$ cat src/rtl/game_health_pkg.sv
// Shared definitions for the player health runtime: state encoding and fixed widths.
package game_health_pkg;

    localparam int unsigned HP_W_DEF = 10;
    localparam int unsigned DMG_W    = 7;

    typedef enum logic [1:0] {
        ALIVE  = 2'd0,
        INVULN = 2'd1,
        DEAD   = 2'd2
    } health_state_e;

endpackage

$ cat src/rtl/player_health_runtime_tick_timer.sv
// tick_timer: loadable down-counter advanced by an enable, with a one-cycle expiry flag
// on the enable that takes it from 1 to 0. Load beats decrement; clear beats load.
module tick_timer #(
    parameter int unsigned W = 8
) (
    input  logic         clk,
    input  logic         reset,
    input  logic         clear,
    input  logic         load,
    input  logic [W-1:0] load_val,
    input  logic         dec,
    output logic         expire_c
);

    logic [W-1:0] count;

    assign expire_c = dec && (count == W'(1));

    always_ff @(posedge clk) begin
        if (reset || clear) begin
            count <= '0;
        end else if (load) begin
            count <= load_val;
        end else if (dec && (count != '0)) begin
            count <= count - W'(1);
        end
    end

endmodule

$ cat src/rtl/player_health_runtime.sv
// Turns the player overlap level into damage events with i-frames, sprite blink and death.
// Optional health regeneration is built when HEALTH_REGEN_EN is defined.
module player_health_runtime
    import game_health_pkg::*;
#(
    parameter int unsigned HP_W         = HP_W_DEF,
    parameter int unsigned IFRAME_TICKS = 100,
    parameter int unsigned BLINK_TICKS  = 10
`ifdef HEALTH_REGEN_EN
    ,
    parameter int unsigned REGEN_DELAY  = 300,
    parameter int unsigned REGEN_PERIOD = 50
`endif
) (
    input  logic             clk,
    input  logic             reset,
    input  logic             tick_cs,
    input  logic             stage_reset,
    input  logic [HP_W-1:0]  healt_max,
    input  logic             hit,
    input  logic [DMG_W-1:0] damage,
    output logic [HP_W-1:0]  healt_current,
    output logic             invulnerable,
    output logic             player_visible,
    output logic             hit_pulse,
    output logic             dead
);

    localparam int unsigned IFRAME_W = $clog2(IFRAME_TICKS + 1);
    localparam int unsigned BLINK_W  = $clog2(BLINK_TICKS + 1);
    localparam int unsigned CMP_W    = (HP_W > DMG_W) ? HP_W : DMG_W;

    if (IFRAME_TICKS == 0) begin : g_bad_iframe
        $error("IFRAME_TICKS must be >= 1");
    end
    if (BLINK_TICKS == 0) begin : g_bad_blink
        $error("BLINK_TICKS must be >= 1");
    end

    health_state_e   state, state_d;
    logic [HP_W-1:0] health_d, max_q, max_d, hit_health;
    logic            visible_d, pulse_d;
    logic            hit_accept, inv_tick, iframe_exp, blink_exp;

    assign hit_accept = !stage_reset && (state == ALIVE) && hit;
    assign inv_tick   = !stage_reset && (state == INVULN) && tick_cs;

    tick_timer #(.W(IFRAME_W)) u_iframe (
        .clk      (clk),
        .reset    (reset),
        .clear    (stage_reset),
        .load     (hit_accept),
        .load_val (IFRAME_W'(IFRAME_TICKS)),
        .dec      (inv_tick),
        .expire_c (iframe_exp)
    );

    tick_timer #(.W(BLINK_W)) u_blink (
        .clk      (clk),
        .reset    (reset),
        .clear    (stage_reset),
        .load     (hit_accept || blink_exp),
        .load_val (BLINK_W'(BLINK_TICKS)),
        .dec      (inv_tick),
        .expire_c (blink_exp)
    );

`ifdef HEALTH_REGEN_EN
    if (REGEN_PERIOD == 0) begin : g_bad_period
        $error("REGEN_PERIOD must be >= 1");
    end

    // Quiet delay first, then a free-running period timer while regen_phase is set.
    localparam int unsigned QUIET_W = $clog2(REGEN_DELAY + 2);
    localparam int unsigned PER_W   = $clog2(REGEN_PERIOD + 1);

    logic regen_restart, alive_tick, regen_phase, quiet_exp, per_exp;

    assign regen_restart = stage_reset || hit_accept;
    assign alive_tick    = !stage_reset && (state == ALIVE) && !hit && tick_cs;

    tick_timer #(.W(QUIET_W)) u_quiet (
        .clk      (clk),
        .reset    (reset),
        .clear    (1'b0),
        .load     (regen_restart),
        .load_val (QUIET_W'(REGEN_DELAY)),
        .dec      (alive_tick && !regen_phase),
        .expire_c (quiet_exp)
    );

    tick_timer #(.W(PER_W)) u_period (
        .clk      (clk),
        .reset    (reset),
        .clear    (1'b0),
        .load     (regen_restart || per_exp),
        .load_val (PER_W'(REGEN_PERIOD)),
        .dec      (alive_tick && regen_phase),
        .expire_c (per_exp)
    );

    always_ff @(posedge clk) begin
        if (reset) begin
            regen_phase <= 1'b0;
        end else if (regen_restart) begin
            regen_phase <= (REGEN_DELAY == 0);
        end else if (quiet_exp) begin
            regen_phase <= 1'b1;
        end
    end
`endif

    // Next-state and next-output logic; stage_reset overrides everything below it.
    always_comb begin
        state_d    = state;
        health_d   = healt_current;
        max_d      = max_q;
        visible_d  = player_visible;
        pulse_d    = 1'b0;
        hit_health = '0;
        if (CMP_W'(healt_current) > CMP_W'(damage)) begin
            hit_health = healt_current - HP_W'(damage);
        end

        if (stage_reset) begin
            max_d     = healt_max;
            health_d  = healt_max;
            visible_d = 1'b1;
            state_d   = (healt_max == '0) ? DEAD : ALIVE;
        end else begin
            unique case (state)
                ALIVE: begin
                    if (hit) begin
                        pulse_d  = 1'b1;
                        health_d = hit_health;
                        if (hit_health == '0) begin
                            state_d = DEAD;
                        end else begin
                            state_d   = INVULN;
                            visible_d = 1'b0;
                        end
                    end
`ifdef HEALTH_REGEN_EN
                    else if (per_exp && (healt_current < max_q)) begin
                        health_d = healt_current + HP_W'(1);
                    end
`endif
                end
                INVULN: begin
                    if (iframe_exp) begin
                        state_d   = ALIVE;
                        visible_d = 1'b1;
                    end else if (blink_exp) begin
                        visible_d = !player_visible;
                    end
                end
                DEAD: begin
                    health_d = '0;
                end
                default: begin
                    state_d = DEAD;
                end
            endcase
        end
    end

    always_ff @(posedge clk) begin
        if (reset) begin
            state          <= DEAD;
            healt_current  <= '0;
            max_q          <= '0;
            invulnerable   <= 1'b0;
            player_visible <= 1'b1;
            hit_pulse      <= 1'b0;
            dead           <= 1'b1;
        end else begin
            state          <= state_d;
            healt_current  <= health_d;
            max_q          <= max_d;
            invulnerable   <= (state_d == INVULN);
            player_visible <= visible_d;
            hit_pulse      <= pulse_d;
            dead           <= (state_d == DEAD);
        end
    end

endmodule

$ cat config.mk
export PLATFORM = ihp-sg13g2
export DESIGN_NAME = player_health_runtime
export DESIGN_NICKNAME = d
export VERILOG_FILES = /design/src/rtl/game_health_pkg.sv /design/src/rtl/player_health_runtime_tick_timer.sv /design/src/rtl/player_health_runtime.sv
export SDC_FILE = /design/constraint.sdc
export NUM_CORES = 1
export LEC_CHECK = 0
export BUFFER_PORTS_ARGS = -buffer_cell sg13g2_buf_2
export CORE_MARGIN = 35
export CORE_UTILIZATION = 60
export CTS_CLUSTER_DIAMETER = 50
export DETAILED_ROUTE_END_ITERATION = 10
export PLACE_DENSITY_LB_ADDON = 0.12
export SLEW_MARGIN = 40
export SYNTH_ARGS = -nofsm -noshare
export SYNTH_HDL_FRONTEND = slang
export SYNTH_SLANG_ARGS = --single-unit
$ cat constraint.sdc
create_clock -name clk -period 2.5 [get_ports clk]
set_clock_uncertainty 0.2 [all_clocks]
set_input_delay 0.375 -clock clk [delete_from_list [all_inputs] [get_ports clk]]
set_output_delay 0.375 -clock clk [all_outputs]
set_load 0.05 [all_outputs]
==> out/qor.json, run 1 <==
{
  "yosysWarningCount": 1,
  "clock_share_of_power_pct": 17.9,
  "synth_area_leader_cell": "sg13g2_dfrbpq_1",
  "power-per-cell-area_nw_per_um2": 243,
  "avgViaCountPerCell": 5.94,
  "drt_first_iter_violations": 135,
  "clk_transition_reported_paths_ns": 0.05,
  "postSynthRegisterBits": 25,
  "leading_post_synthesis_cells_by_cell_area": "sg13g2_dfrbpq_1 39%, sg13g2_o21ai_1 7.3%, sg13g2_a21oi_1 5.5%",
  "route.antenna.remaining_nets": 0,
  "path_class_of_the_lowest_slack_min_delay_path": "reg -> reg",
  "antenna_cells_inserted": 0,
  "placeable_core_area_um2": 4900,
  "required_worst_endpoint_ns": 2.34,
  "holdPathEnd": "u_iframe.count[1]",
  "postSynthCellCount": 216,
  "fp-row-count": 18,
  "root_buffer": "sg13g2_buf_4",
  "synthToLayoutAreaGrowth_pct": 18.0,
  "timing.setup.critical_path_class": "in -> reg",
  "critical_path.reg2reg.endpoint": "healt_current[3]",
  "antenna_found_initial": 0,
  "grt_first_pass_wirelength_um": 10800,
  "finalMaxSlewViolations": 0,
  "cts-htree-levels": 2,
  "num_tap_cells": 0,
  "drv_fanout": 0,
  "cts.sink_count": 25,
  "gp_congestion": 0.532,
  "peak_supply_drop_v": 0.00231,
  "timing.critical_path.slowest_cell_delay_ns": 0.25,
  "die_y_um": 142,
  "initial_utilization_pct": 63.9,
  "crit_chain": "buf_2, nor2b_2, a221oi_1, a21oi_2, or2_1, o21ai_1, buf_1, nand2_1, a221oi_1",
  "grt_max_degree": 9,
  "post_synthesis_compound_gate_area_fraction_pct": 20.3,
  "worst_slew_pin_slew_ns": 0.394,
  "track_usage_pct": 4.65,
  "rr_worst_depth": 8,
  "synth_comb_area_leader": "simple AND/OR/NAND/NOR gates",
  "final_period_util_pct": 76.7,
  "layout-drive-gt1-share_pct": 16.5,
  "first_global_vias": 1725,
  "gr-max-usage-layer": "Metal2",
  "critPathSlowestCell": "sg13g2_a221oi_1",
  "status": "completed",
  "globalRoute.totalOverflow": 0,
  "worstSetupStartpointType": "primary input",
  "remaining_drc_errors": 0,
  "intPower_w": 0.000697,
  "fp.dieArea_um2": 20200,
  "synth.yosys.seq_area_share_pct": 39.2,
  "gr-usage-metal4_pct": 0.112,
  "routed-via-count": 1694,
  "cp_common_cell": "sg13g2_a221oi_1",
  "avgSynthCellArea_um2": 14.5,
  "min_period_ns": 1.92,
  "critical_path.n_buffers_inverters": 2,
  "power.sequential.fraction_pct": 63.6,
  "finalNetCount": 306,
  "groute.layer.metal3.usage_pct": 8.70,
  "post-cts-setup-buffers": 0,
  "cpLargestDelayFamily": "compound AO/OA/AOI/OAI gates",
  "power.share.switching_pct": 22.4,
  "worst-endpoint-arrival_ns": 1.76,
  "mappedNetlistArea_um2": 3130,
  "detailedRoute.firstPassIterationCount": 5,
  "synth_xor_area_share_pct": 6.03,
  "worstSkewPairLatency_ns": 0.19,
  "cts_buffers": 5,
  "grt_util_metal2_pct": 9.88,
  "crit_path_end_kind": "register",
  "setup_repair_after_global_routing_missed_its_margin": "no",
  "total_neg_setup_slack_ns": 0,
  "max-clock-path-buffers": 2,
  "regToRegSetupSlack_ns": 0.60,
  "worst_setup_timing_slack_at_the_placement_stage_ns": 0.425,
  "yosys.cell_types.count": 33,
  "chipWidth_um": 142,
  "finalHoldViolations": 0,
  "wl_per_cell_um": 24.4,
  "numPortBuffers": 35,
  "io-pin-count": 36,
  "number_of_failing_setup_endpoints_in_the_final_timing_report": 0,
  "reg2reg_from": "healt_current[0]",
  "hold_path.startpoint": "u_iframe.count[1]",
  "num-fill-cells": 240,
  "holdBufCountCts": 0,
  "fin_ws_ns": 0.582,
  "synth_top_area_share_pct": 39.2,
  "cts_tree": "built",
  "post_cts_resize_count": 0,
  "path_max_fanout": 6,
  "worst_max_slew_margin_expressed_relative_to_the_limit_pct": 84.3,
  "post_synth_and_or_nand_nor_area_fraction_pct": 28.3,
  "post_detailed_routing_wire_length_um": 6950,
  "synth.mux.area_fraction_pct": 1.74,
  "max_freq_ghz": 0.521,
  "switchingPower_w": 0.000201,
  "cellLeakagePower_nw": 90.1,
  "combinationalPowerShare_pct": 18.5,
  "cap_viol_max_count": 0,
  "place_hpwl_um": 5840,
  "whs_path_depth": 2
}
## worst reg2reg max path: stages, from the launching register on
cell,delay (ns)
sg13g2_dfrbpq_1,0.26
sg13g2_nor2b_2,0.08
sg13g2_a221oi_1,0.25
sg13g2_a21oi_2,0.16
sg13g2_or2_1,0.15
sg13g2_o21ai_1,0.23
sg13g2_buf_1,0.19
sg13g2_nand2_1,0.07
sg13g2_a221oi_1,0.16
## state kept, by name, indices dropped and copies added, names as in the netlist
name            cells
healt_current      10
u_blink.count       4
dead                1
u_iframe.count      7
invulnerable        1
hit_pulse           1
player_visible      1
## per-layer routing
layer | routed length, µm | part of all wire (%) | vias up
Metal5 | 0 | 0 | -
Metal4 | 256 | 3.7 | 0
Metal3 | 3540 | 51 | 62
Metal2 | 3150 | 45 | 729
Metal1 | - | - | 903
## area by class of cell
type / count / area (µm²) / area share (%)
multi-input cells: 173 / 1760 / 47.7
repair buffers: 42 / 368 / 9.98
inverters: 12 / 67.1 / 1.82
clock buffers: 5 / 72.6 / 1.97
flip-flops and latches: 25 / 1220 / 33.2
tie cells: 25 / 181 / 4.91
clock inverters: 3 / 16.3 / 0.442
## power by group through the flow
stage                     Combinational [W]  Sequential [W]  Clock [W]
after floorplan                   0.0000944        0.000597          0
after global placement             0.000162        0.000577          0
after detailed placement           0.000165        0.000577          0
after CTS                          0.000165        0.000570   0.000166
after global routing               0.000182        0.000571   0.000179
final                              0.000166        0.000571   0.000161
## cell usage in the layout, fill, tap and decap left out, types with 9 or more instances in the layout
cell / count
sg13g2_a21oi_1: 19
sg13g2_a221oi_1: 9
sg13g2_buf_2: 35
sg13g2_dfrbpq_1: 25
sg13g2_inv_1: 14
sg13g2_nand2_1: 11
sg13g2_nand2b_1: 11
sg13g2_nor2_1: 15
sg13g2_nor2b_1: 10
sg13g2_nor3_1: 12
sg13g2_o21ai_1: 25
sg13g2_tiehi: 25
## worst max-delay path by stage
stage | from | end | slack [ns] | cells past startpoint
2_1_floorplan | damage[0] | healt_current[5] | 0.68 | 8
3_3_place_gp | damage[0] | healt_current[6] | 0.50 | 9
3_5_place_dp | damage[0] | healt_current[6] | 0.42 | 9
4_1_cts | damage[0] | healt_current[3] | 0.62 | 9
5_1_grt | healt_current[0] | healt_current[6] | 0.45 | 8
6_report | damage[0] | healt_current[3] | 0.58 | 9
## stage by stage
stage / total power, W / util (%) / cells / hold slack [ns] / area, µm²
after floorplan: 0.000692 / - / 240 / 0.0907 / 3300
after global placement: 0.000739 / 73.6 / 277 / 0.111 / 3600
after detailed placement: 0.000742 / 73.6 / 277 / 0.113 / 3600
after CTS: 0.000901 / 75.4 / 285 / 0.127 / 3690
after global routing: 0.000933 / 75.4 / 285 / 0.141 / 3690
final: 0.000898 / 75.4 / 285 / 0.122 / 3690
## cell families after synthesis
kind of cell / Yosys count
simple gates: 95
buf+inv: 17
xor+xnor: 13
compound gates: 62
other cells: 1
mux: 3
flops: 25
## cells in the mapped netlist, drive strengths merged
| cell | count |
|---|---|
| a22oi | 6 |
| or3 | 1 |
| tiehi | 1 |
| inv | 12 |
| xor2 | 6 |
| xnor2 | 7 |
| or4 | 3 |
| nand2b | 11 |
| buf | 5 |
| a21oi | 20 |
| or2 | 5 |
| a21o | 2 |
| nand3b | 5 |
| nor4 | 7 |
| nor2b | 12 |
| nor2 | 15 |
| and2 | 6 |
| mux2 | 3 |
| nand4 | 3 |
| nor3 | 12 |
| nand2 | 12 |
| dfrbpq | 25 |
| o21ai | 25 |
| a221oi | 9 |
| nand3 | 3 |
Note: power is estimated with default switching activity, not from simulation.
==> inputs of run 2 (changes only) <==
- CORE_UTILIZATION: 60 -> 51
- clock period: 2.5 -> 1.6 ns (I/O delays scaled with it)
==> run 2 against run 1 <==
Net effect: largest cell class unchanged; clock power increased by 63%; the run now ends with setup timing unresolved; routed wire length is 8.6% higher; cell count up 19%; design area rose by 13%; sequential cell count unchanged; global-route usage barely moved; total power grew 64%; count of clock-buffer cells in the layout stayed put; critical endpoint is now healt_current[2]; sequential power grew 56%; via count increased by 13%; setup slack worse by 0.64 ns.
==> out/qor.json, run 2 (same netlist as run 1, synthesis figures left out) <==
{
  "status": "finished with violations",
  "failed_checks": "setup timing",
  "path_class_of_the_lowest_slack_min_delay_path": "in -> reg",
  "max-clock-path-buffers": 2,
  "rr_worst_depth": 16,
  "fp.dieArea_um2": 22000,
  "final_period_util_pct": 103,
  "antenna_cells_inserted": 0,
  "avgViaCountPerCell": 5.61,
  "first_global_vias": 1929,
  "holdPathEnd": "dead",
  "clk_transition_reported_paths_ns": 0.05,
  "place_hpwl_um": 6010,
  "drt_first_iter_violations": 123,
  "worst-endpoint-arrival_ns": 1.53,
  "cellLeakagePower_nw": 111,
  "num_tap_cells": 0,
  "crit_path_end_kind": "register",
  "cts-htree-levels": 2,
  "total_neg_setup_slack_ns": -0.235,
  "worstSetupStartpointType": "register",
  "fp-row-count": 19,
  "placeable_core_area_um2": 5620,
  "cts_buffers": 5,
  "route.antenna.remaining_nets": 0,
  "remaining_drc_errors": 0,
  "fin_ws_ns": -0.0542,
  "reg.largest.list": "healt_current: 10 flops, u_iframe.count: 7 flops, u_blink.count: 4 flops",
  "critical_path.reg2reg.endpoint": "healt_current[2]",
  "routed-via-count": 1908,
  "path_max_fanout": 4,
  "required_worst_endpoint_ns": 1.47,
  "finalMaxSlewViolations": 0,
  "chipWidth_um": 148,
  "most_frequent_cells_in_the_layout": "52 x sg13g2_buf_1, 42 x sg13g2_buf_2, 25 x sg13g2_o21ai_1, 25 x sg13g2_tiehi, 21 x sg13g2_dfrbpq_1",
  "finalHoldViolations": 0,
  "hold_path.startpoint": "hit",
  "peak_supply_drop_v": 0.00414,
  "finalNetCount": 361,
  "whs_path_depth": 3,
  "regToRegSetupSlack_ns": -0.05,
  "post_detailed_routing_wire_length_um": 7540,
  "design_power_total_w": 0.00147,
  "num-fill-cells": 277,
  "globalRoute.totalOverflow": 0,
  "layout-drive-gt1-share_pct": 19.1,
  "cts.sink_count": 25,
  "cp_common_cell": "sg13g2_buf_1",
  "number_of_flip_flops_in_the_largest_register": 10,
  "setup_repair_after_global_routing_missed_its_margin": "yes",
  "detailedRoute.firstPassIterationCount": 4,
  "top_layer": "Metal5",
  "timing.setup.critical_path_class": "reg -> reg",
  "metal4_length_um": 275,
  "largest_register": "healt_current",
  "final_common_cell": "sg13g2_buf_1",
  "grt_max_degree": 9,
  "grt_first_pass_wirelength_um": 11600,
  "cts_tree": "built",
  "worst_slew_pin_slew_ns": 0.310,
  "wl_per_cell_um": 22.2,
  "initial_utilization_pct": 55.7,
  "timing.critical_path.slowest_cell_delay_ns": 0.21,
  "wirelength_metal2_um": 3700,
  "max_freq_ghz": 0.605,
  "io-pin-count": 36,
  "critPathSlowestCell": "sg13g2_dfrbpq_2",
  "min_period_ns": 1.65,
  "crit_chain": "nand2b_1, buf_1, buf_1, buf_1, buf_1, buf_1, buf_1, buf_1, buf_1, buf_2, buf_2, buf_1, o21ai_1, xor2_1, a22oi_1, nor2_1",
  "antenna_found_initial": 0,
  "numPortBuffers": 35,
  "metal3RoutedLength_um": 3560,
  "die_y_um": 148,
  "cap_viol_max_count": 0,
  "track_usage_pct": 4.63,
  "number_of_failing_setup_endpoints_in_the_final_timing_report": 8,
  "worstSkewPairLatency_ns": 0.20,
  "worst_max_slew_margin_expressed_relative_to_the_limit_pct": 87.6,
  "root_buffer": "sg13g2_buf_4",
  "power-per-cell-area_nw_per_um2": 352,
  "synthToLayoutAreaGrowth_pct": 33.8,
  "reg2reg_from": "healt_current[1]",
  "drv_fanout": 0,
  "gp_congestion": 0.531
}
[run 2: cell count changes in the layout (fill, tap and decap cells not counted), sizes merged]
cell / change
dlygate4sd3: +1
buf: +54
[run 2: what timing repair did]
| item | 4_1_cts | 5_1_grt |
|---|---|---|
| endpoints found under the setup margin | 2 | 13 |
| hold endpoints to repair | 1 | 0 |
| gates resized for setup | 2 | 10 |
| hold buffers | 1 | 0 |
| setup buffers | 15 | 6 |
| pin swaps | 5 | 17 |
[run 2: power breakdown]
part,switching (W),total [W],internal [W]
combinational,0.000183,0.000320,0.000137
clock,0.000142,0.000263,0.000121
sequential,0.0000176,0.000889,0.000872
[run 2: layer usage]
layer | track usage, % | vias up
Metal3 | 8.16 | 54
Metal1 | - | 1018
Metal4 | 0 | 2
Metal2 | 10.6 | 834
Metal5 | 0 | -
[run 2: how the worst max path moves through the flow]
stage / cells past startpoint / start / slack (ns) / endpoint
finish: 16 / healt_current[1] / -0.05 / healt_current[2]
global route: 16 / healt_current[1] / -0.15 / healt_current[2]
CTS: 10 / healt_current[1] / -0.001 / healt_current[0]
detailed placement: 10 / damage[1] / -0.16 / healt_current[5]
global placement: 10 / damage[1] / -0.09 / player_visible
floorplan: 8 / healt_current[1] / -0.10 / healt_current[5]
[run 2: layout make-up]
cell class	instances	area, µm²	share of cell area, %
sequential	25	1230	29.4
inverter	12	67.1	1.60
clock buffer	5	72.6	1.73
timing repair buffer	97	822	19.6
tie	25	181	4.34
multi-input combinational	173	1790	42.8
clock inverter	3	16.3	0.390
[run 2: worst max-delay path, delay by kind of cell (launching register included)]
family | cells | cell delay [ns]
buf+inv | 11 | 0.73
flops | 1 | 0.21
simple gates | 2 | 0.14
xor+xnor | 1 | 0.13
compound gates | 2 | 0.12
[run 2: through the flow]
stage	area [µm²]	instances	util [%]	worst slack [ns]	hold slack, ns
3_5_place_dp	3880	314	69.1	-0.161	0.122
6_report	4180	340	74.5	-0.0542	0.0348
4_1_cts	4110	338	73.1	-0.00130	0.0214
2_1_floorplan	3310	240	-	-0.101	0.0907
5_1_grt	4180	340	74.5	-0.148	0.0365
3_3_place_gp	3880	314	69.1	-0.0940	0.108
==> inputs of run 3 (changes only) <==
- SYNTH_HIERARCHICAL: default -> 1
==> run 3 against run 2 <==
Net effect: the flow now finishes without violations; non-clock buffer count is 9 lower; design area rose by 6.0%; critical path type unchanged; setup slack improved by 0.089 ns.
==> out/qor.json, run 3 <==
{
  "initial_utilization_pct": 55.3,
  "most_numerous_cell_in_the_yosys_netlist": "sg13g2_dfrbpq_1",
  "final_period_util_pct": 97.8,
  "crit_path_end_kind": "register",
  "postSynthRegisterBits": 25,
  "wl_per_cell_um": 21.0,
  "avgViaCountPerCell": 5.57,
  "critPathSlowestCell": "sg13g2_dfrbpq_2",
  "synthToLayoutAreaGrowth_pct": 30.8,
  "path_class_of_the_lowest_slack_min_delay_path": "in -> reg",
  "antenna_found_initial": 0,
  "peak_supply_drop_v": 0.00345,
  "gp_congestion": 0.526,
  "worst_max_slew_margin_expressed_relative_to_the_limit_pct": 90.4,
  "cts-htree-levels": 2,
  "synth_commonest_cells": "25 x sg13g2_dfrbpq_1, 24 x sg13g2_inv_1, 23 x sg13g2_a21oi_1, 23 x sg13g2_o21ai_1, 18 x sg13g2_nand2b_1",
  "multi_input_area_um2": 2010,
  "synth.yosys.seq_area_share_pct": 36.1,
  "path_max_fanout": 4,
  "timing.critical_path.slowest_cell_delay_ns": 0.20,
  "fp.dieArea_um2": 23000,
  "synth_top_area_share_pct": 36.1,
  "cts.sink_count": 25,
  "finalMaxSlewViolations": 0,
  "track_usage_pct": 4.53,
  "worstSkewPairLatency_ns": 0.19,
  "grt_max_degree": 9,
  "worstSetupStartpointType": "register",
  "power-per-cell-area_nw_per_um2": 325,
  "drv_fanout": 0,
  "route.antenna.remaining_nets": 0,
  "drt_first_iter_violations": 154,
  "synth_top_flop_cell": "sg13g2_dfrbpq_1",
  "timing.setup.critical_path_class": "reg -> reg",
  "worst_setup_timing_slack_at_the_placement_stage_ns": -0.0755,
  "first_global_vias": 2056,
  "die_y_um": 152,
  "root_buffer": "sg13g2_buf_4",
  "finalHoldViolations": 0,
  "worst_slew_pin_slew_ns": 0.242,
  "chipWidth_um": 152,
  "routed-via-count": 2083,
  "finalNetCount": 395,
  "cts_buffers": 5,
  "io-pin-count": 36,
  "detailedRoute.firstPassIterationCount": 4,
  "yosys.cell_types.count": 33,
  "num-fill-cells": 306,
  "cap_viol_max_count": 0,
  "globalRoute.totalOverflow": 0,
  "reg.largest.list": "healt_current: 10 flops, u_iframe/count: 7 flops, u_blink/count: 4 flops",
  "status": "completed",
  "required_worst_endpoint_ns": 1.46,
  "worst-endpoint-arrival_ns": 1.43,
  "most_frequent_cells_in_the_layout": "48 x sg13g2_buf_1, 40 x sg13g2_buf_2, 30 x sg13g2_tiehi",
  "place_hpwl_um": 6500,
  "post_detailed_routing_wire_length_um": 7870,
  "numPortBuffers": 35,
  "max-clock-path-buffers": 2,
  "yosysWarningCount": 5,
  "largest_register": "healt_current",
  "crit_chain": "nand2b_1, buf_1, o21ai_1, a221oi_1, buf_2, o21ai_1, buf_1, nor4_1, a221oi_1, nor3_1",
  "total_neg_setup_slack_ns": 0,
  "leading_post_synthesis_cells_by_cell_area": "sg13g2_dfrbpq_1 36%, sg13g2_a21oi_1 6.2%, sg13g2_o21ai_1 6.2%",
  "synth_area_leader_cell": "sg13g2_dfrbpq_1",
  "min_period_ns": 1.56,
  "max_freq_ghz": 0.639,
  "fp-row-count": 20,
  "mappedNetlistArea_um2": 3390,
  "number_of_failing_setup_endpoints_in_the_final_timing_report": 0,
  "fin_ws_ns": 0.0352,
  "final_common_cell": "sg13g2_buf_1",
  "avgSynthCellArea_um2": 13.6,
  "cts_tree": "built",
  "placeable_core_area_um2": 6130,
  "num_tap_cells": 0,
  "setup_repair_after_global_routing_missed_its_margin": "yes",
  "antenna_cells_inserted": 0,
  "number_of_flip_flops_in_the_largest_register": 10,
  "grt_first_pass_wirelength_um": 12500,
  "clk_transition_reported_paths_ns": 0.05,
  "layout-drive-gt1-share_pct": 16.6,
  "postSynthCellCount": 250,
  "sequential_cell_area_um2": 1240,
  "cellLeakagePower_nw": 126,
  "remaining_drc_errors": 0
}
[run 3: changes by cell type after synthesis, moves of 3 or more]
cell / delta
sg13g2_or2_1: +5
sg13g2_inv_1: +13
sg13g2_a221oi_1: +4
sg13g2_nor3_1: +4
sg13g2_xnor2_1: -3
sg13g2_a21oi_1: +4
sg13g2_nand3_1: +4
sg13g2_nor2_1: -4
sg13g2_nor2b_1: -3
sg13g2_or3_1: +3
sg13g2_nand2b_1: +7
sg13g2_and2_1: -3
[run 3: worst max-delay path, delay by kind of cell (launching register included)]
family          cells  cell delay, ns
simple gates        3            0.31
compound gates      4            0.40
flops               1            0.20
buf+inv             3            0.33
[run 3: layer usage]
| layer | up-vias | GRT usage [%] | wire length (µm) |
|---|---|---|---|
| Metal2 | 894 | 11.3 | 4210 |
| Metal3 | 58 | 7.24 | 3330 |
| Metal4 | 0 | 0 | 331 |
| Metal5 | - | 0 | 0 |
| Metal1 | 1131 | - | - |
[run 3: through the flow]
step	cells	util, %	area, µm²	total power (W)	hold WS [ns]
CTS	365	70.7	4330	0.00144	0.0478
global placement	357	69.2	4240	0.00117	0.112
finish	374	72.3	4440	0.00144	0.0604
detailed placement	357	69.2	4240	0.00117	0.116
global route	374	72.3	4440	0.00151	0.0583
floorplan	282	-	3630	0.00107	0.0902
[run 3: area by class of cell]
class / count / area share (%)
Timing Repair Buffer: 88 / 16.0
Tie cell: 36 / 5.89
Inverter: 24 / 2.94
Clock buffer: 5 / 1.64
Clock inverter: 3 / 0.368
Multi-Input combinational cell: 193 / 45.2
Sequential cell: 25 / 27.9
[run 3: timing repair]
item	in CTS	in global routing
setup endpoints to repair	0	17
hold buffers	0	0
setup buffers	0	9
resized for setup	0	7
[run 3: kinds of logic (layout without fill, tap and decap cells)]
| kind of cell | after synthesis | count (layout) | share of synthesized area [%] |
|---|---|---|---|
| AOI/OAI and AO/OA | 67 | 67 | 20.6 |
| xor gates and xnor gates | 8 | 8 | 3.42 |
| buffers and inverters | 28 | 120 | 4.71 |
| DFF | 25 | 25 | 36.1 |
| muxes | 3 | 3 | 1.66 |
| other | 4 | 36 | 0.856 |
| and+or+nand+nor | 115 | 115 | 32.6 |
[run 3: path summary, 6_finish.rpt]
kind	from	end	slack, ns	cells after the start
max	healt_current[1]	healt_current[8]	0.04	10
min reg2reg	dead	state[0]	0.11	1
min	healt_max[8]	healt_current[8]	0.06	3
max reg2reg	healt_current[1]	healt_current[8]	0.04	10
[run 3: power by group]
part / switching (W) / internal, W
registers: 0.0000189 / 0.000872
clock network: 0.000143 / 0.000121
logic: 0.000168 / 0.000119
total: 0.000330 / 0.00111
